This design was run with modified .lib files in place of the original ASAP7 PDK's. Gate delays, capacitances and power were changed (see the excerpt below), so these are not the results of the original ASAP7. The PDK's .lef, .gds and wire RC files are unchanged.

<file path="src/rtl/ram_1wrs_arbiter.sv">
// Two-port arbiter in front of one single-port, write-through RAM with 1-cycle read latency.
// Each port gets a valid/ready command stream and a valid/ready response stream with stall hold.

module ram_1wrs_arbiter_rsp #(
  parameter int DATA_WIDTH = 32
) (
  input  logic                  clk,
  input  logic                  reset,
  input  logic                  accept_i,
  input  logic                  rsp_ready_i,
  input  logic [DATA_WIDTH-1:0] rd_data_i,
  output logic                  rsp_valid_o,
  output logic [DATA_WIDTH-1:0] rsp_data_o,
  output logic                  busy_o
);
  logic                  acc_q, held_q;
  logic [DATA_WIDTH-1:0] hold_q;

  // acc_q: the RAM output is live this cycle; held_q: a stalled response sits in hold_q.
  always_ff @(posedge clk) begin
    if (reset) begin
      acc_q  <= 1'b0;
      held_q <= 1'b0;
    end else begin
      acc_q <= accept_i;
      if (acc_q && !rsp_ready_i)
        held_q <= 1'b1;
      else if (held_q && rsp_ready_i)
        held_q <= 1'b0;
    end
  end

  always_ff @(posedge clk) begin
    if (acc_q && !rsp_ready_i)
      hold_q <= rd_data_i;
  end

  assign busy_o      = acc_q | held_q;
  assign rsp_valid_o = busy_o & ~reset;
  assign rsp_data_o  = held_q ? hold_q : rd_data_i;
endmodule

module ram_1wrs_arbiter #(
  parameter int ADDR_WIDTH     = 11,
  parameter int DATA_WIDTH     = 32,
  parameter bit FIXED_PRIORITY = 1'b0
) (
  input  logic                  clk,
  input  logic                  reset,
  input  logic                  p0_cmd_valid,
  output logic                  p0_cmd_ready,
  input  logic                  p0_cmd_write,
  input  logic                  p0_cmd_mask,
  input  logic [ADDR_WIDTH-1:0] p0_cmd_addr,
  input  logic [DATA_WIDTH-1:0] p0_cmd_data,
  output logic                  p0_rsp_valid,
  input  logic                  p0_rsp_ready,
  output logic [DATA_WIDTH-1:0] p0_rsp_data,
  input  logic                  p1_cmd_valid,
  output logic                  p1_cmd_ready,
  input  logic                  p1_cmd_write,
  input  logic                  p1_cmd_mask,
  input  logic [ADDR_WIDTH-1:0] p1_cmd_addr,
  input  logic [DATA_WIDTH-1:0] p1_cmd_data,
  output logic                  p1_rsp_valid,
  input  logic                  p1_rsp_ready,
  output logic [DATA_WIDTH-1:0] p1_rsp_data,
  output logic                  ram_en,
  output logic                  ram_wr,
  output logic                  ram_mask,
  output logic [ADDR_WIDTH-1:0] ram_addr,
  output logic [DATA_WIDTH-1:0] ram_wrData,
  input  logic [DATA_WIDTH-1:0] ram_rdData
);
  localparam int NUM_PORTS = 2;

  logic [NUM_PORTS-1:0]                 cmd_valid, rsp_ready, rsp_valid, busy, elig, grant;
  logic [NUM_PORTS-1:0][DATA_WIDTH-1:0] rsp_data;
  logic                                 last_grant_q, last_grant_d;

  assign cmd_valid = {p1_cmd_valid, p0_cmd_valid};
  assign rsp_ready = {p1_rsp_ready, p0_rsp_ready};

  // A port may issue again only if its previous response leaves this cycle.
  assign elig = cmd_valid & (~busy | (rsp_valid & rsp_ready));

  always_comb begin
    grant = '0;
    if (!reset) begin
      grant[0] = elig[0] && (!elig[1] || FIXED_PRIORITY || last_grant_q);
      grant[1] = elig[1] && !grant[0];
    end
  end

  always_comb begin
    last_grant_d = last_grant_q;
    if (|grant)
      last_grant_d = grant[1];
  end

  always_ff @(posedge clk) begin
    if (reset)
      last_grant_q <= 1'b1;
    else
      last_grant_q <= last_grant_d;
  end

  assign ram_en     = |grant;
  assign ram_wr     = grant[1] ? p1_cmd_write : (grant[0] & p0_cmd_write);
  assign ram_mask   = grant[1] ? p1_cmd_mask  : (grant[0] & p0_cmd_mask);
  assign ram_addr   = grant[1] ? p1_cmd_addr  : p0_cmd_addr;
  assign ram_wrData = grant[1] ? p1_cmd_data  : p0_cmd_data;

  for (genvar p = 0; p < NUM_PORTS; p++) begin : g_port
    ram_1wrs_arbiter_rsp #(.DATA_WIDTH(DATA_WIDTH)) u_rsp (
      .clk         (clk),
      .reset       (reset),
      .accept_i    (grant[p]),
      .rsp_ready_i (rsp_ready[p]),
      .rd_data_i   (ram_rdData),
      .rsp_valid_o (rsp_valid[p]),
      .rsp_data_o  (rsp_data[p]),
      .busy_o      (busy[p])
    );
  end

  assign p0_cmd_ready = grant[0];
  assign p1_cmd_ready = grant[1];
  assign p0_rsp_valid = rsp_valid[0];
  assign p1_rsp_valid = rsp_valid[1];
  assign p0_rsp_data  = rsp_data[0];
  assign p1_rsp_data  = rsp_data[1];
endmodule

</file>
<file path="config.mk">
export PLATFORM = asap7
export DESIGN_NAME = ram_1wrs_arbiter
export DESIGN_NICKNAME = d
export VERILOG_FILES = /design/src/rtl/ram_1wrs_arbiter.sv
export SDC_FILE = /design/constraint.sdc
export NUM_CORES = 1
export LEC_CHECK = 0
export ABC_AREA = 1
export BUFFER_PORTS_ARGS = -buffer_cell BUFx2_ASAP7_75t_R
export CORE_UTILIZATION = 50
export CORNER = TC
export CTS_BUF_LIST = BUFx2_ASAP7_75t_R
export DETAILED_ROUTE_END_ITERATION = 6
export HOLD_SLACK_MARGIN = 5.0
export PLACE_DENSITY = 0.84
export SYNTH_ARGS = -nofsm -noshare
export SYNTH_HDL_FRONTEND = slang
export SYNTH_SLANG_ARGS = --single-unit
export TC_NLDM_LIB_FILES = /design/modified/asap7sc7p5t_AO_RVT_TT_nldm_211120.lib /design/modified/asap7sc7p5t_INVBUF_RVT_TT_nldm_220122.lib /design/modified/asap7sc7p5t_OA_RVT_TT_nldm_211120.lib /design/modified/asap7sc7p5t_SIMPLE_RVT_TT_nldm_211120.lib /design/modified/asap7sc7p5t_SEQ_RVT_TT_nldm_220123.lib
</file>
<file path="constraint.sdc">
# times in ps, capacitances in fF
create_clock -name clk -period 270 [get_ports clk]
set_clock_uncertainty 10 [all_clocks]
set_input_delay 27 -clock clk [delete_from_list [all_inputs] [get_ports clk]]
set_output_delay 27 -clock clk [all_outputs]
set_load 1 [all_outputs]
</file>
<file path="asap7_excerpts/config.mk">
# Some lines of asap7/config.mk
# The design's config.mk overrides what is set with ?=.
export DONT_USE_CELLS          = *x1p*_ASAP7* *xp*_ASAP7*
export DONT_USE_CELLS          += SDF* ICG*
export IO_PLACER_H             ?= M4
export IO_PLACER_V             ?= M5
export MIN_ROUTING_LAYER       ?= M2
export MIN_CLK_ROUTING_LAYER   ?= M4
export MAX_ROUTING_LAYER       ?= M7
</file>
<file path="asap7_excerpts/tech.lef">
# Some lines of asap7/lef/asap7_tech_1x_201209.lef
LAYER M1
  TYPE ROUTING ;
  DIRECTION VERTICAL ;
  PITCH 0.036 ;
  WIDTH 0.018 ;
END M1
LAYER M2
  TYPE ROUTING ;
  DIRECTION HORIZONTAL ;
  WIDTH 0.018 ;
  PITCH 0.045 0.036 ;
END M2
LAYER M3
  TYPE ROUTING ;
  DIRECTION VERTICAL ;
  PITCH 0.036 ;
  WIDTH 0.018 ;
END M3
LAYER M4
  TYPE ROUTING ;
  DIRECTION HORIZONTAL ;
  PITCH 0.048 ;
  WIDTH 0.024 ;
END M4
LAYER M5
  TYPE ROUTING ;
  DIRECTION VERTICAL ;
  PITCH 0.048 ;
  WIDTH 0.024 ;
END M5
LAYER M6
  TYPE ROUTING ;
  DIRECTION HORIZONTAL ;
  PITCH 0.064 ;
  WIDTH 0.032 ;
END M6
LAYER M7
  TYPE ROUTING ;
  DIRECTION VERTICAL ;
  PITCH 0.064 ;
  WIDTH 0.032 ;
  TYPE ROUTING ;
  DIRECTION VERTICAL ;
END M7
# Some lines of asap7/lef/asap7sc7p5t_28_R_1x_220121a.lef
SITE asap7sc7p5t
  CLASS CORE ;
  SIZE 0.054 BY 0.270 ;
END asap7sc7p5t
</file>
<file path="asap7_excerpts/setRC.tcl">
# Some lines of asap7/setRC.tcl
# kohm/um and fF/um, for estimates until the routed wires are extracted.
set_layer_rc -layer M2 -resistance 4.62311E-02 -capacitance 1.84542E-01
set_layer_rc -layer M3 -resistance 3.63251E-02 -capacitance 1.53955E-01
set_layer_rc -layer M4 -resistance 2.03083E-02 -capacitance 1.89434E-01
set_layer_rc -layer M5 -resistance 1.93005E-02 -capacitance 1.71593E-01
set_layer_rc -layer M6 -resistance 1.18619E-02 -capacitance 1.76146E-01
set_layer_rc -layer M7 -resistance 1.25311E-02 -capacitance 1.47030E-01
set_wire_rc -signal -resistance 3.23151E-02 -capacitance 1.73323E-01
set_wire_rc -clock -resistance 5.13971E-02 -capacitance 1.44549E-01
</file>
<file path="asap7_excerpts/modified/cells.lib">
/* modified .lib (not the original values) */
/* An excerpt, not the whole library; the values are the modified ones that the flow read. Cells:
   for some kinds of gate, the type with the most instances after synthesis of run 1. Some cells of
   the worst setup path after synthesis of run 1 are included. Some of that path's arcs have their
   delay table, with only the index points near the path's slews and loads. Further tables are
   examples, with their first few index points only. All files have the units and conditions of the
   first. Other cells, attributes and tables are omitted. */
/* /design/modified/asap7sc7p5t_AO_RVT_TT_nldm_211120.lib (modified) */
library (asap7sc7p5t_AO_RVT_TT_nldm_211120) {
  delay_model : table_lookup;
  capacitive_load_unit (1,ff);
  leakage_power_unit : "1pW";
  time_unit : "1ps";
  voltage_unit : "1V";
  input_threshold_pct_fall : 50;
  input_threshold_pct_rise : 50;
  nom_voltage : 0.7;
  output_threshold_pct_fall : 50;
  output_threshold_pct_rise : 50;
  slew_lower_threshold_pct_fall : 10;
  slew_lower_threshold_pct_rise : 10;
  slew_upper_threshold_pct_fall : 90;
  slew_upper_threshold_pct_rise : 90;
  lu_table_template (delay_template_7x7_x1) {
    variable_1 : input_net_transition;
    variable_2 : total_output_net_capacitance;
  }
  power_lut_template (power_template_7x7_x1) {
    variable_1 : input_transition_time;
    variable_2 : total_output_net_capacitance;
  }
  cell (AO21x1_ASAP7_75t_R) {
    area : 0.08748;
    leakage_power () {
      value : 167.44;
    }
    pin (Y) {
      direction : output;
      function : "(A1 * A2) + (B)";
      max_capacitance : 46.08;
      internal_power () {
        related_pin : "B";
        when : "(!A1 * !A2)";
        rise_power (power_template_7x7_x1) {
          index_1 ("5, 10, 20");
          index_2 ("0.72, 1.44, 2.88");
          values ( \
            "0.0889434, 0.0925109, 0.0954316", \
            "0.0852826, 0.0886486, 0.0916766", \
            "0.0816957, 0.0845325, 0.0883538" \
          );
        }
      }
    }
    pin (A1) {
      direction : input;
      capacitance : 0.783995;
    }
    pin (A2) {
      direction : input;
      capacitance : 0.803728;
    }
    pin (B) {
      direction : input;
      capacitance : 0.804739;
    }
  }
  cell (AOI211x1_ASAP7_75t_R) {
    area : 0.17496;
    pin (Y) {
      direction : output;
      function : "(!A1 * !B * !C) + (!A2 * !B * !C)";
      max_capacitance : 46.08;
      timing () {
        related_pin : "A1";
        timing_sense : negative_unate;
        timing_type : combinational;
        cell_fall (delay_template_7x7_x1) {
          index_1 ("20, 40, 80");
          index_2 ("0.72, 1.44, 2.88");
          values ( \
            "9.44842, 11.7269, 16.1828", \
            "11.618, 14.1069, 18.7544", \
            "14.9175, 17.9672, 23.16" \
          );
        }
      }
    }
    pin (A1) {
      direction : input;
      capacitance : 1.15811;
    }
    pin (A2) {
      direction : input;
      capacitance : 1.27613;
    }
    pin (B) {
      direction : input;
      capacitance : 1.24175;
    }
    pin (C) {
      direction : input;
      capacitance : 1.35951;
    }
  }
}
/* /design/modified/asap7sc7p5t_INVBUF_RVT_TT_nldm_220122.lib (modified) */
library (asap7sc7p5t_INVBUF_RVT_TT_nldm_211120) {
  lu_table_template (delay_template_7x7_x1) {
    variable_1 : input_net_transition;
    variable_2 : total_output_net_capacitance;
  }
  cell (BUFx2_ASAP7_75t_R) {
    area : 0.0729;
    leakage_power () {
      value : 177.354;
    }
    pin (Y) {
      direction : output;
      function : "A";
      max_capacitance : 92.16;
    }
    pin (A) {
      direction : input;
      capacitance : 0.774705;
    }
  }
  cell (BUFx3_ASAP7_75t_R) {
    area : 0.08748;
    pin (Y) {
      direction : output;
      function : "A";
      max_capacitance : 92.16;
      timing () {
        related_pin : "A";
        timing_sense : positive_unate;
        timing_type : combinational;
        cell_fall (delay_template_7x7_x1) {
          index_1 ("5, 10, 20, 40");
          index_2 ("11.52, 23.04");
          values ( \
            "25.4696, 36.5094", \
            "26.9667, 38.0134", \
            "29.9942, 41.0308", \
            "35.7703, 46.7028" \
          );
        }
      }
    }
    pin (A) {
      direction : input;
      capacitance : 0.912905;
    }
  }
  cell (INVx1_ASAP7_75t_R) {
    area : 0.04374;
    leakage_power () {
      value : 40.927;
    }
    pin (Y) {
      direction : output;
      function : "!A";
      max_capacitance : 46.08;
      timing () {
        related_pin : "A";
        timing_sense : negative_unate;
        timing_type : combinational;
        cell_rise (delay_template_7x7_x1) {
          index_1 ("5, 10");
          index_2 ("0.72, 1.44");
          values ( \
            "3.868, 5.5111", \
            "4.87164, 6.5049" \
          );
        }
      }
    }
    pin (A) {
      direction : input;
      capacitance : 0.706718;
    }
  }
}
/* /design/modified/asap7sc7p5t_OA_RVT_TT_nldm_211120.lib (modified) */
library (asap7sc7p5t_OA_RVT_TT_nldm_211120) {
  lu_table_template (delay_template_7x7_x1) {
    variable_1 : input_net_transition;
    variable_2 : total_output_net_capacitance;
  }
  cell (OA21x2_ASAP7_75t_R) {
    area : 0.10206;
    leakage_power () {
      value : 252.507;
    }
    pin (Y) {
      direction : output;
      function : "(A1 * B) + (A2 * B)";
      max_capacitance : 92.16;
      timing () {
        related_pin : "A1";
        timing_sense : positive_unate;
        timing_type : combinational;
        cell_rise (delay_template_7x7_x1) {
          index_1 ("5, 10");
          index_2 ("1.44, 2.88, 5.76");
          values ( \
            "17.459, 20.5115, 25.8098", \
            "18.7178, 21.7683, 27.06" \
          );
        }
      }
    }
    pin (A1) {
      direction : input;
      capacitance : 0.587965;
    }
    pin (A2) {
      direction : input;
      capacitance : 0.619984;
    }
    pin (B) {
      direction : input;
      capacitance : 0.607013;
    }
  }
}
/* /design/modified/asap7sc7p5t_SIMPLE_RVT_TT_nldm_211120.lib (modified) */
library (asap7sc7p5t_SIMPLE_RVT_TT_nldm_211120) {
  lu_table_template (delay_template_7x7_x1) {
    variable_1 : input_net_transition;
    variable_2 : total_output_net_capacitance;
  }
  power_lut_template (power_template_7x7_x1) {
    variable_1 : input_transition_time;
    variable_2 : total_output_net_capacitance;
  }
  cell (AND2x2_ASAP7_75t_R) {
    area : 0.08748;
    leakage_power () {
      value : 134.807;
    }
    pin (Y) {
      direction : output;
      function : "(A * B)";
      max_capacitance : 92.16;
      timing () {
        related_pin : "A";
        timing_sense : positive_unate;
        timing_type : combinational;
        cell_rise (delay_template_7x7_x1) {
          index_1 ("5, 10, 20");
          index_2 ("1.44, 2.88, 5.76");
          values ( \
            "10.7919, 12.7819, 16.2394", \
            "11.4646, 13.4486, 16.9194", \
            "12.7467, 14.7273, 18.1892" \
          );
        }
      }
    }
    pin (A) {
      direction : input;
      capacitance : 0.691156;
    }
    pin (B) {
      direction : input;
      capacitance : 0.75264;
    }
  }
  cell (NAND2x1_ASAP7_75t_R) {
    area : 0.08748;
    leakage_power () {
      value : 98.5343;
    }
    pin (Y) {
      direction : output;
      function : "(!A) + (!B)";
      max_capacitance : 46.08;
      timing () {
        related_pin : "A";
        timing_sense : negative_unate;
        timing_type : combinational;
        cell_fall (delay_template_7x7_x1) {
          index_1 ("5, 10, 20");
          index_2 ("0.72, 1.44, 2.88");
          values ( \
            "3.96427, 5.08037, 7.27679", \
            "4.67053, 5.79852, 8.00724", \
            "5.63745, 6.96468, 9.32148" \
          );
        }
      }
      timing () {
        related_pin : "B";
        timing_sense : negative_unate;
        timing_type : combinational;
        cell_rise (delay_template_7x7_x1) {
          index_1 ("10, 20, 40");
          index_2 ("1.44, 2.88, 5.76");
          values ( \
            "6.97936, 10.0924, 16.2139", \
            "8.89335, 12.0053, 18.0997", \
            "11.9315, 15.8397, 22.1626" \
          );
        }
      }
      internal_power () {
        related_pin : "B";
        rise_power (power_template_7x7_x1) {
          index_1 ("5, 10");
          index_2 ("0.72, 1.44");
          values ( \
            "0.191956, 0.199592", \
            "0.184404, 0.190387" \
          );
        }
      }
    }
    pin (A) {
      direction : input;
      capacitance : 1.109;
    }
    pin (B) {
      direction : input;
      capacitance : 1.10917;
    }
  }
  cell (NAND3x1_ASAP7_75t_R) {
    area : 0.16038;
    pin (Y) {
      direction : output;
      function : "(!A) + (!B) + (!C)";
      max_capacitance : 46.08;
      timing () {
        related_pin : "B";
        timing_sense : negative_unate;
        timing_type : combinational;
        cell_rise (delay_template_7x7_x1) {
          index_1 ("40, 80");
          index_2 ("0.72, 1.44");
          values ( \
            "12.5105, 14.561", \
            "17.1982, 19.9054" \
          );
        }
      }
    }
    pin (A) {
      direction : input;
      capacitance : 1.44881;
    }
    pin (B) {
      direction : input;
      capacitance : 1.41157;
    }
    pin (C) {
      direction : input;
      capacitance : 1.35296;
    }
  }
  cell (NOR2x1_ASAP7_75t_R) {
    area : 0.08748;
    leakage_power () {
      value : 130.48;
    }
    pin (Y) {
      direction : output;
      function : "(!A * !B)";
      max_capacitance : 46.08;
      timing () {
        related_pin : "A";
        timing_sense : negative_unate;
        timing_type : combinational;
        cell_rise (delay_template_7x7_x1) {
          index_1 ("5, 10");
          index_2 ("0.72, 1.44");
          values ( \
            "9.02126, 11.7484", \
            "10.4828, 13.2314" \
          );
        }
      }
    }
    pin (A) {
      direction : input;
      capacitance : 1.38188;
    }
    pin (B) {
      direction : input;
      capacitance : 1.40371;
    }
  }
}
/* /design/modified/asap7sc7p5t_SEQ_RVT_TT_nldm_220123.lib (modified) */
library (asap7sc7p5t_SEQ_RVT_TT_nldm_220123) {
  lu_table_template (delay_template_7x7) {
    variable_1 : input_net_transition;
    variable_2 : total_output_net_capacitance;
  }
  power_lut_template (passive_power_template_7x1) {
    variable_1 : input_transition_time;
  }
  cell (DFFHQNx1_ASAP7_75t_R) {
    area : 0.2916;
    leakage_power () {
      value : 291.766;
    }
    pin (QN) {
      direction : output;
      function : "IQN";
      max_capacitance : 46.08;
      timing () {
        related_pin : "CLK";
        timing_sense : non_unate;
        timing_type : rising_edge;
        cell_fall (delay_template_7x7) {
          index_1 ("5, 10");
          index_2 ("1.44, 2.88, 5.76, 11.52");
          values ( \
            "37.9718, 44.2087, 53.5284, 69.0021", \
            "39.2749, 45.5123, 54.8324, 70.3022" \
          );
        }
      }
    }
    pin (CLK) {
      direction : input;
      capacitance : 0.498473;
      internal_power () {
        when : "(!D * !QN)";
        fall_power (passive_power_template_7x1) {
          index_1 ("5, 10");
          values ( \
            "0.464808, 0.462028" \
          );
        }
      }
    }
    pin (D) {
      direction : input;
      capacitance : 0.586763;
    }
    ff (IQN,IQNN) {
      clocked_on : "CLK";
      next_state : "!D";
    }
  }
}
</file>
# results with the modified .lib
---- Yosys cells after proc, flatten, opt, wreduce, memory -nomap -nowiden ----
Cells that the tools add are included.
cells by class
  muxes and demuxes ....................... 11
  bitwise gates (word level) .............. 11
  reductions and logical operators ........ 14
operator list
  kind                count
  2-to-1 mux 32 bit   3
  2-to-1 mux 11 bit   1
  logical AND 1 bit   6
  2-to-1 mux 1 bit    6
  AND 1 bit           4
  AND 2 bit           2
  logical NOT 1 bit   4
  nonzero test 2 bit  2
  2-to-1 mux 2 bit    1
  NOT 2 bit           1
  bitwise OR 1 bit    2
  bitwise OR 2 bit    1
  OR reduction 2 bit  1
  logical OR 1 bit    1
  NOT 1 bit           1
storage, ports and cells
  flip-flop bits (word level) ............. 69
  input port bits ......................... 128
  output and inout bits ................... 114
  word-level logic and storage cells ...... 43

---- Logic depth before layout (Yosys ltp) ----
Gate-level depths: netlist of run 1.
  depth in word-level cells ............... 13
  depth in mapped cells ................... 8
  depth with buffers taken out ............ 7

---- Hierarchy ----
From an unflattened synthesis of run 1, not the netlist that was laid out.
second synthesis, totals
  cells, all modules ...................... 666
  area, all modules ....................... 82.421 µm²
by module, submodules not included
  module                instances  cells each  area an instance (µm²)
  ram_1wrs_arbiter_rsp  2          250         32.003
  ram_1wrs_arbiter      1          166         18.415

---- Least setup slack after synthesis of run 1 ----
Ideal clock, no wire load.
  kind .................................... flip-flop to output port
  from .................................... reg g_port[1].u_rsp.held_q
  to ...................................... out ram_addr[1]
  arrival ................................. 170.0 ps
  slack ................................... 63.0 ps
  cell stages (with the launch flop) ...... 7
  path buffers ............................ 2
  cell sequence ........................... DFFHQNx1 NAND2x1 AOI211x1 BUFx3 BUFx2 NAND3x1 NAND2x1
on the way
  cells in the longest elaborated chain, start to end .. 12
  elaborated cells on any way between the ends .. 13
ends and longest elaborated chain
  element                 RTL line  source
  from (decl)             16        logic acc_q, held_q;
  from (signal assigned)  23        held_q <= 1'b0;
  from (signal assigned)  27        held_q <= 1'b1;
  from (signal assigned)  29        held_q <= 1'b0;
  bitwise OR 1 bit (*)    38        assign busy_o = acc_q | held_q;
  AND 1 bit               39        assign rsp_valid_o = busy_o & ~reset;
  AND 2 bit               85        assign elig = cmd_valid & (~busy | (rsp_valid & rsp_ready));
  bitwise OR 2 bit (*)    85
  AND 2 bit (*)           85
  logical NOT 1 bit       90        grant[0] = elig[0] && (!elig[1] || FIXED_PRIORITY || last_grant_q);
  logical OR 1 bit        90
  logical AND 1 bit       90
  logical NOT 1 bit       91        grant[1] = elig[1] && !grant[0];
  logical AND 1 bit (*)   91
  2-to-1 mux 2 bit (*)    89        if (!reset) begin
  2-to-1 mux 11 bit (*)   111       assign ram_addr = grant[1] ? p1_cmd_addr : p0_cmd_addr;
  to (decl)               71        output logic [ADDR_WIDTH-1:0] ram_addr,
Every way passes the cells marked *; elsewhere a longest branch is shown, timed or not.

---- Worst setup path after layout of run 1 ----
  from .................................... reg g_port[0].u_rsp.held_q
  to ...................................... out ram_wrData[15]
on the way
  cells in the longest elaborated chain, start to end .. 10
  elaborated cells on any way between the ends .. 11
ends and longest elaborated chain
  element                 RTL line  source
  from (decl)             16
  from (signal assigned)  23
  from (signal assigned)  27
  from (signal assigned)  29
  bitwise OR 1 bit (*)    38
  AND 1 bit               39
  AND 2 bit               85
  bitwise OR 2 bit (*)    85
  AND 2 bit (*)           85
  logical AND 1 bit (*)   90
  logical NOT 1 bit (*)   91
  logical AND 1 bit (*)   91
  2-to-1 mux 2 bit (*)    89
  2-to-1 mux 32 bit (*)   112       assign ram_wrData = grant[1] ? p1_cmd_data : p0_cmd_data;
  to (decl)               72        output logic [DATA_WIDTH-1:0] ram_wrData,
Marked as above.

---- Use of the excerpt's cells after synthesis of run 1 ----
instances and area
  cell             count  total area (µm²)
  AO21x1           125    10.935
  NAND2x1          99     8.661
  INVx1            75     3.280
  DFFHQNx1         69     20.120
  AND2x2           63     5.511
  NAND3x1          47     7.538
  BUFx2            34     2.479
  BUFx3            5      0.437
  OA21x2           3      0.306
  NOR2x1           3      0.262
  AOI211x1         1      0.175
  other types (5)  74     6.998
  total            598    66.704

---- Slew, load and delay along the worst setup path after synthesis of run 1 ----
Ideal clock, no wire load.
start of the path
  kind .................................... flip-flop to output port
  launch clock arrival .................... 0.0 ps
arcs
  cell      arc      transitions  input slew (ps)  fanout  output load (fF)  cell delay (ps)
  DFFHQNx1  CLK->QN  rise->fall   0.0              7       5.48              51.3
  NAND2x1   B->Y     fall->rise   38.5             4       4.29              18.6
  AOI211x1  A1->Y    rise->fall   24.2             1       0.91              10.5
  BUFx3     A->Y     fall->fall   14.9             10      11.93             28.8
  BUFx2     A->Y     fall->fall   26.9             10      13.52             41.2
  NAND3x1   B->Y     fall->rise   42.8             1       1.11              14.0
  NAND2x1   A->Y     rise->fall   13.9             1       1.00              5.5
end of the path
  arrival ................................. 170.0 ps
  required time ........................... 233.0 ps
  slack ................................... 63.0 ps

# results with the modified .lib
==> results of run 1 <==
logic make-up after synthesis:
| logic type | Yosys count | synth area share [%] |
|---|---|---|
| and+or+nand+nor | 277 | 41.64 |
| AOI/OAI and AO/OA | 133 | 17.81 |
| DFF | 69 | 30.16 |
| buffers and inverters | 119 | 10.38 |
cell type report:
cell class                      instances  area share, %
Clock inverter                          5         0.3291
Multi-Input combinational cell        410          40.75
Timing Repair Buffer                  390          31.56
Inverter                               75          3.381
Clock buffer                           11         0.8227
Tap cell                               84          2.513
Sequential cell                        69          20.64
cell usage in the layout, fill, tap and decap left out, types with 2 or more instances in the layout:
cell,netlist,layout
AND2x2,63,63
AND3x1,63,63
AO21x1,125,125
AOI21x1,3,3
BUFx10,0,2
BUFx12f,0,2
BUFx2,34,350
BUFx3,5,32
BUFx4f,0,4
BUFx6f,5,7
DFFHQNx1,69,69
INVx1,75,76
INVx2,0,2
INVx4,0,2
NAND2x1,99,98
NAND2x2,2,3
NAND3x1,47,47
NOR2x1,3,3
OA21x2,3,3
registers in the layout, indices dropped and copies added, names as in the netlist:
register             flops
g_port.u_rsp.acc_q       2
g_port.u_rsp.hold_q     64
last_grant_q             1
g_port.u_rsp.held_q      2
routing by layer:
| metal | up-vias | wire length (um) | track usage [%] |
|---|---|---|---|
| M1 | 2636 | - | - |
| M5 | 0 | 93 | 4.132 |
| M2 | 3371 | 624 | 25.14 |
| M4 | 119 | 343 | 7.971 |
| M6 | 0 | 0 | 0 |
| M7 | - | 0 | 0 |
| M3 | 607 | 978 | 26.93 |
final timing paths:
check / depth (start not counted) / start / to
worst max-delay path: 7 / g_port[0].u_rsp.held_q / ram_wrData[15]
worst min-delay path: 5 / ram_rdData[13] / g_port[0].u_rsp.hold_q[13]
worst max register to register: 6 / g_port[0].u_rsp.acc_q / g_port[0].u_rsp.hold_q[25]
worst min register to register: 2 / g_port[0].u_rsp.acc_q / g_port[0].u_rsp.held_q
where the power goes:
group / internal (uW) / switching, uW
clock: 45.6 / 116
sequential: 334 / 24.6
combinational: 190 / 222
timing repair:
item	in CTS	in global routing
hold buffers	92	22
gates cloned	2	5
pin swaps	3	1
setup buffers	3	8
hold endpoints to repair	68	32
endpoints found under the setup margin	96	98
resized for setup	30	26
stage by stage:
step	hold WS [ps]	util [%]	instance area (um2)	worst slack, ps	cells
after global placement	31.52	65.06	84.86	40.51	896
after floorplan	22.51	-	66.70	62.98	598
after CTS	5.029	72.07	94.00	-1.693	1009
final	9.148	74.73	97.47	0.7681	1044
after global routing	5.174	74.73	97.47	-9.666	1044
after detailed placement	31.54	65.06	84.86	35.93	896
worst register-to-register path: stages (launching register included):
cell      delay (ps)
DFFHQNx1          46
INVx1             11
BUFx3             41
AND3x1            30
BUFx2             15
AO21x1             8
BUFx2             14
==> flow_metrics.env, run 1 <==
export IMPL_synth_fp_nets=726
export IMPL_worst_slew_pin_slew_ps=109.2
export IMPL_startpoint_type="register"
export IMPL_setup_viol=0
export IMPL_yosys_top_cells_area="DFFHQNx1 (30%), AO21x1 (16%), NAND2x1 (13%)"
export IMPL_diodes=0
export IMPL_ant_nets=0
export IMPL_synthArstFlopShare_pct=0
export IMPL_clock_path_buffers=2
export IMPL_fill_cells=627
export IMPL_hpwl_um=1361
export IMPL_leakage_uw=0.1021
export IMPL_critical_path_top_delay_family="buffers and inverters"
export IMPL_grt_max_degree=37
export IMPL_crit_type="register to output pin"
export IMPL_worst_endpoint_required_ps=233
export IMPL_num_vias=6733
export IMPL_p_total_uw=932.0
export IMPL_status="complete, no violations"
export IMPL_syn_inst=598
export IMPL_holdCritPathClass="input port to register"
export IMPL_crit_buf_inv=2
export IMPL_wl_per_cell_um=1.954
export IMPL_first_pass_iters=4
export IMPL_tns_ps=0
export IMPL_gp_congestion=0.6475
export IMPL_drive_gt1_share_pct=49.38
export IMPL_nets=1083
export IMPL_relSlewSlack_pct=65.88
export IMPL_initial_utilization_pct=51.14
export IMPL_post_route_period_util_pct=99.72
export IMPL_clock_sinks=69
export IMPL_power_density_nw_per_um2=9562
export IMPL_clockRootBuffer="BUFx2"
export IMPL_seq_area_frac_synth_pct=30.16
export IMPL_reg2reg_slack_ps=87
export IMPL_slowest_stage="DFFHQNx1"
export IMPL_clock_fmax_mhz=3714
export IMPL_design_core_area_um2=130.4
export IMPL_h_tree_depth=3
export IMPL_crit_path_end_kind="output pin"
export IMPL_ys_flop_type="DFFHQNx1"
export IMPL_synth_common_cells="AO21x1 (125), NAND2x1 (99), INVx1 (75)"
export IMPL_yosysTopAreaCellShare_pct=30.16
export IMPL_clk_pin_slew_ps=32
export IMPL_seq_area_um2=20.12
export IMPL_numCtsBuffers=9
export IMPL_num_rows=42
export IMPL_path_common_cell="NAND2x1"
export IMPL_drt_iter0_markers=85
export IMPL_cp_arrival_ps=232
export IMPL_multiInputGateArea_um2=39.72
export IMPL_ir_drop_mv=4.175
export IMPL_yosysWarnings=1
export IMPL_ys_seq_elements=69
export IMPL_grt_pass1_vias=6510
export IMPL_critPathMaxStageDelay_ps=54
export IMPL_rsz0062_at_grt="true"
export IMPL_avgViaCountPerCell=6.449
export IMPL_min_period_ps=269.2
export IMPL_dieArea_um2=183.6
export IMPL_cp_max_fo=12
export IMPL_yosys_area_top_type="DFFHQNx1"
export IMPL_port_buffers=241
export IMPL_wl_um=2040
export IMPL_syn_to_final_growth_pct=46.12
export IMPL_ios=242
export IMPL_cts_tree="done"
export IMPL_cap_violations=0
export IMPL_drc=0
export IMPL_crit_chain="NAND2x1 > AOI21x1 > NAND2x2 > BUFx3 > NAND3x1 > NAND2x1 > BUFx2"
export IMPL_die_y_um=13.55
export IMPL_syn_area_per_cell_um2=0.1115
export IMPL_syn_cell_area_um2=66.70
export IMPL_clock_latency_ps=61
export IMPL_grt_pass1_wl_um=3066
export IMPL_drv_slew=0
export IMPL_yosysMostFrequentCell="AO21x1"
export IMPL_grt_usage_pct=13.12
export IMPL_grt_overflow=0
export IMPL_ys_types=16
export IMPL_die_w_um=13.55
export IMPL_finalHoldViolCount=0
Note: power is estimated with default switching activity, not from simulation.
==> inputs of run 2 (changes only) <==
- RECOVER_POWER: default -> 100
# results with the modified .lib
==> run 2 against run 1 <==
Sequential power about the same. Wire length rose by 0.20%. Largest cell class unchanged. Via count grew 0.15%. Sequential cell count unchanged. Count of clock-buffer cells in the layout did not move. Clock power is essentially flat. Combinational power is essentially flat. Highest routed layer unchanged. Maximum frequency barely moved. Critical path type unchanged. Die area unchanged.
==> flow_metrics.env, run 2 (synthesis results as in run 1) <==
export IMPL_status="complete, no violations"
export IMPL_ios=242
export IMPL_clk_pin_slew_ps=33
export IMPL_ir_drop_mv=4.179
export IMPL_clockRootBuffer="BUFx2"
export IMPL_clock_path_buffers=2
export IMPL_nets=1083
export IMPL_drc=0
export IMPL_m2Wirelength_um=623
export IMPL_hold_depth=5
export IMPL_port_buffers=241
export IMPL_syn_to_final_growth_pct=46.10
export IMPL_dp_slack_ps=35.93
export IMPL_placed_area_um2=84.86
export IMPL_worst_endpoint_required_ps=233
export IMPL_grt_pass1_wl_um=3066
export IMPL_critPathMaxStageDelay_ps=54
export IMPL_leakage_uw=0.1020
export IMPL_top_regs="g_port.u_rsp.hold_q: 64 flops, g_port.u_rsp.acc_q: 2 flops, g_port.u_rsp.held_q: 2 flops"
export IMPL_cp_arrival_ps=232
export IMPL_drv_slew=0
export IMPL_cts_tree="done"
export IMPL_p_total_uw=932.0
export IMPL_slowest_stage="DFFHQNx1"
export IMPL_layout_common_cells="BUFx2 (351), AO21x1 (125), NAND2x1 (98)"
export IMPL_worstHoldStart="ram_rdData[13]"
export IMPL_wl_m3_um=983
export IMPL_die_w_um=13.55
export IMPL_wl_um=2044
export IMPL_grt_max_degree=37
export IMPL_ant_nets=0
export IMPL_post_route_period_util_pct=99.77
export IMPL_worst_slack_ps=0.6182
export IMPL_whs_endpoint="g_port[0].u_rsp.hold_q[13]"
export IMPL_rsz0062_at_grt="true"
export IMPL_crit_type="register to output pin"
export IMPL_crit_start="g_port[0].u_rsp.held_q"
export IMPL_power_density_nw_per_um2=9563
export IMPL_clock_fmax_mhz=3712
export IMPL_initial_utilization_pct=51.14
export IMPL_fin_cells=1044
export IMPL_num_rows=42
export IMPL_fin_area_um2=97.45
export IMPL_timing_rr_end="g_port[1].u_rsp.hold_q[29]"
export IMPL_m4_length_um=344
export IMPL_num_vias=6743
export IMPL_cp_max_fo=12
export IMPL_min_period_ps=269.4
export IMPL_drive_gt1_share_pct=49.38
export IMPL_setup_viol=0
export IMPL_cap_violations=0
export IMPL_final_common_cell="BUFx2"
export IMPL_regMostFlops="g_port.u_rsp.hold_q"
export IMPL_crit_chain="NAND2x1 > AOI21x1 > NAND2x2 > BUFx3 > NAND3x1 > NAND2x1 > BUFx2"
export IMPL_numCtsBuffers=9
export IMPL_largest_reg_flops=64
export IMPL_drt_iter0_markers=65
export IMPL_finalHoldViolCount=0
export IMPL_dieArea_um2=183.6
export IMPL_design_core_area_um2=130.4
export IMPL_grt_usage_pct=13.12
export IMPL_wl_per_cell_um=1.958
export IMPL_first_pass_iters=4
export IMPL_r2r_start="g_port[1].u_rsp.acc_q"
export IMPL_diodes=0
export IMPL_crit_path_end_kind="output pin"
export IMPL_worst_slew_pin_slew_ps=111.3
export IMPL_reg2reg_slack_ps=86
export IMPL_grt_pass1_vias=6510
export IMPL_gp_congestion=0.6475
export IMPL_holdCritPathClass="input port to register"
export IMPL_grt_overflow=0
export IMPL_path_common_cell="NAND2x1"
export IMPL_r2r_cells=5
export IMPL_relSlewSlack_pct=65.21
export IMPL_clock_latency_ps=61
export IMPL_die_y_um=13.55
export IMPL_h_tree_depth=3
export IMPL_placed_cells=896
export IMPL_hpwl_um=1361
export IMPL_startpoint_type="register"
export IMPL_clock_sinks=69
export IMPL_avgViaCountPerCell=6.459
[run 2: cell count changes in the layout (fill, tap and decap cells not counted)]
| cell | previous run | this run |
|---|---|---|
| BUFx3 | 32 | 31 |
| BUFx2 | 350 | 351 |
[run 2: per-layer routing]
metal / global-route usage, % / vias to the layer above / share of wire, %
M1: - / 2636 / -
M2: 25.14 / 3366 / 30
M3: 26.93 / 620 / 48
M4: 7.971 / 121 / 17
M5: 4.132 / 0 / 4.5
M6: 0 / 0 / 0
M7: 0 / - / 0
[run 2: critical path: cells and delay by family, from the launching register on]
kind / cells / cell delay [ps]
and+or+nand+nor: 4 / 47
DFF: 1 / 54
buffers and inverters: 2 / 54
AOI/OAI and AO/OA: 1 / 12
[run 2: power by group]
group	total (uW)	switching (uW)	internal, uW
sequential	358	24.6	334
combinational	411	221	190
clock	162	117	45.6
total	932	363	569
[run 2: timing repair]
action | CTS | global route
hold endpoints to repair | 68 | 32
setup buffers | 3 | 8
hold buffers | 92 | 22
gates resized for setup | 30 | 26
pin swaps | 3 | 1
setup endpoints to repair | 96 | 98
cloned | 2 | 5
[run 2: final cells by class]
cell class	count	area, um2
multi-input cells	410	39.72
fillers	628	32.98
repair buffers	390	30.75
flip-flops and latches	69	20.12
inverters	75	3.295
well taps	84	2.449
clock buffers	11	0.8019
clock inverters	5	0.3208
[run 2: worst max path at each step]
| stage | endpoint | slack (ps) |
|---|---|---|
| 2_1_floorplan | ram_addr[1] | 63 |
| 3_3_place_gp | ram_wrData[9] | 41 |
| 3_5_place_dp | ram_wrData[2] | 36 |
| 4_1_cts | ram_wrData[15] | -2 |
| 5_1_grt | ram_wrData[3] | -10 |
| 6_report | ram_wrData[15] | 0.6 |
[run 2: metrics by stage]
| stage | utilization, % | hold WS, ps | setup TNS (ps) |
|---|---|---|---|
| floorplan | - | 22.51 | 0 |
| global placement | 65.06 | 31.52 | 0 |
| detailed placement | 65.06 | 31.54 | 0 |
| CTS | 72.07 | 5.029 | -1.870 |
| global route | 74.72 | 5.174 | -303.2 |
| finish | 74.72 | 9.191 | 0 |
==> inputs of run 3 (changes only) <==
- PLACE_DENSITY: 0.84 -> 0.94
# results with the modified .lib
==> run 3 against run 2 <==
The run now ends with setup timing unresolved. Die area did not move. Final cell count fell by 3.6%. Worst hold slack got worse by 1.6 ps. Wire length fell by 2.6%. Sequential cell count did not move. Power fell by 1.7%. First-iteration DRC count rose by 37%. Critical path depth fell by 2. Combinational power fell by 2%. Maximum frequency fell by 2.3%. Non-clock buffer count fell by 37. Largest cell class unchanged. Largest power group unchanged.
==> flow_metrics.env, run 3 (synthesis results as in run 1) <==
export IMPL_regMostFlops="g_port.u_rsp.hold_q"
export IMPL_holdCritPathClass="input port to register"
export IMPL_grt_max_degree=46
export IMPL_drv_slew=0
export IMPL_worst_endpoint_required_ps=233
export IMPL_whs_ps=7.632
export IMPL_clock_path_buffers=2
export IMPL_status="finished, violations left"
export IMPL_num_vias=6583
export IMPL_crit_path_end_kind="output pin"
export IMPL_gp_congestion=0.6409
export IMPL_tns_ps=-75.44
export IMPL_startpoint_type="register"
export IMPL_clock_latency_ps=60
export IMPL_finalHoldViolCount=0
export IMPL_cts_tree="done"
export IMPL_hpwl_um=1346
export IMPL_wl_per_cell_um=1.978
export IMPL_r2r_cells=4
export IMPL_relSlewSlack_pct=55.82
export IMPL_leakage_uw=0.09623
export IMPL_post_route_period_util_pct=102.1
export IMPL_cp_arrival_ps=239
export IMPL_clock_fmax_mhz=3626
export IMPL_layout_common_cells="BUFx2 (342), AO21x1 (125), NAND2x1 (99)"
export IMPL_cap_violations=0
export IMPL_nets=1046
export IMPL_port_buffers=241
export IMPL_first_pass_iters=4
export IMPL_setup_viol=31
export IMPL_design_core_area_um2=130.4
export IMPL_critPathMaxStageDelay_ps=49
export IMPL_clock_sinks=69
export IMPL_initial_utilization_pct=51.14
export IMPL_crit_type="register to output pin"
export IMPL_rsz0062_at_grt="true"
export IMPL_clockRootBuffer="BUFx2"
export IMPL_wl_um=1990
export IMPL_fin_area_um2=94.54
export IMPL_cp_max_fo=33
export IMPL_worst_slack_ps=-5.771
export IMPL_grt_pass1_wl_um=3012
export IMPL_fill_cells=596
export IMPL_syn_to_final_growth_pct=41.73
export IMPL_clk_pin_slew_ps=32
export IMPL_grt_usage_pct=12.92
export IMPL_hold_depth=5
export IMPL_slowest_stage="DFFHQNx1"
export IMPL_final_common_cell="BUFx2"
export IMPL_drt_iter0_markers=89
export IMPL_placed_area_um2=84.86
export IMPL_diodes=0
export IMPL_die_w_um=13.55
export IMPL_ios=242
export IMPL_drive_gt1_share_pct=47.40
export IMPL_grt_pass1_vias=6390
export IMPL_num_rows=42
export IMPL_power_density_nw_per_um2=9691
export IMPL_h_tree_depth=3
export IMPL_numCtsBuffers=9
export IMPL_drc=0
export IMPL_crit_chain="BUFx8 > INVx1 > BUFx6f > AO21x1 > BUFx2"
export IMPL_grt_overflow=0
export IMPL_dieArea_um2=183.6
export IMPL_largest_reg_flops=64
export IMPL_worst_slew_pin_slew_ps=141.4
export IMPL_die_y_um=13.55
export IMPL_top_regs="g_port.u_rsp.hold_q: 64 flops, g_port.u_rsp.acc_q: 2 flops, g_port.u_rsp.held_q: 2 flops"
export IMPL_min_period_ps=275.8
export IMPL_ant_nets=0
export IMPL_ir_drop_mv=4.229
export IMPL_violations="setup timing"
export IMPL_avgViaCountPerCell=6.544
==> run 3: worst max-delay path: cells and delay by family, from the launching register on <==
family / cells / cell delay, ps
compound gates: 1 / 19
flops: 1 / 49
buf+inv: 4 / 87
==> run 3: area by class of cell <==
type / instances / area (um2) / area share, %
Tap cell: 84 / 2.449 / 2.591
Multi-Input combinational cell: 410 / 39.92 / 42.23
Sequential cell: 69 / 20.12 / 21.28
Clock inverter: 3 / 0.1458 / 0.1542
Timing Repair Buffer: 353 / 27.73 / 29.33
Inverter: 75 / 3.295 / 3.486
Clock buffer: 12 / 0.8748 / 0.9254
==> run 3: final timing paths <==
check	end	start	slack [ps]
worst min-delay path	g_port[1].u_rsp.hold_q[8]	ram_rdData[8]	8
worst min register to register	g_port[0].u_rsp.hold_q[5]	g_port[0].u_rsp.hold_q[5]	31
worst max register to register	g_port[1].u_rsp.hold_q[5]	g_port[1].u_rsp.acc_q	59
worst max-delay path	p1_rsp_data[28]	g_port[1].u_rsp.held_q	-6
==> run 3: through the flow <==
step	setup slack (ps)	util, %	instances	total power, uW
global route	-11.60	72.48	1006	945.5
CTS	-1.783	71.35	991	906.1
global placement	39.96	65.06	894	721.0
detailed placement	36.10	65.06	894	725.5
floorplan	62.98	-	598	614.0
finish	-5.771	72.48	1006	916.2
==> run 3: metal layers <==
metal / global-route usage, % / part of all wire, % / vias up / wire length (um)
M1: - / - / 2560 / -
M2: 23.57 / 30 / 3336 / 594
M3: 26.59 / 48 / 570 / 961
M4: 8.479 / 17 / 117 / 332
M5: 4.663 / 5.1 / 0 / 101
M6: 0 / 0 / 0 / 0
M7: 0 / 0 / - / 0
==> run 3: what timing repair did <==
action                                  CTS  global route
endpoints found under the hold margin    68            12
pin swaps                                 4             2
hold buffers                             75            10
resized for setup                        28            14
gates cloned                              3             2
setup buffers                             4             3
endpoints found under the setup margin  107           106
==> run 3: power breakdown <==
part / total [uW] / internal [uW] / switching [uW]
Combinational: 402 / 182 / 220
Clock: 155 / 45.9 / 109
Sequential: 359 / 334 / 24.7
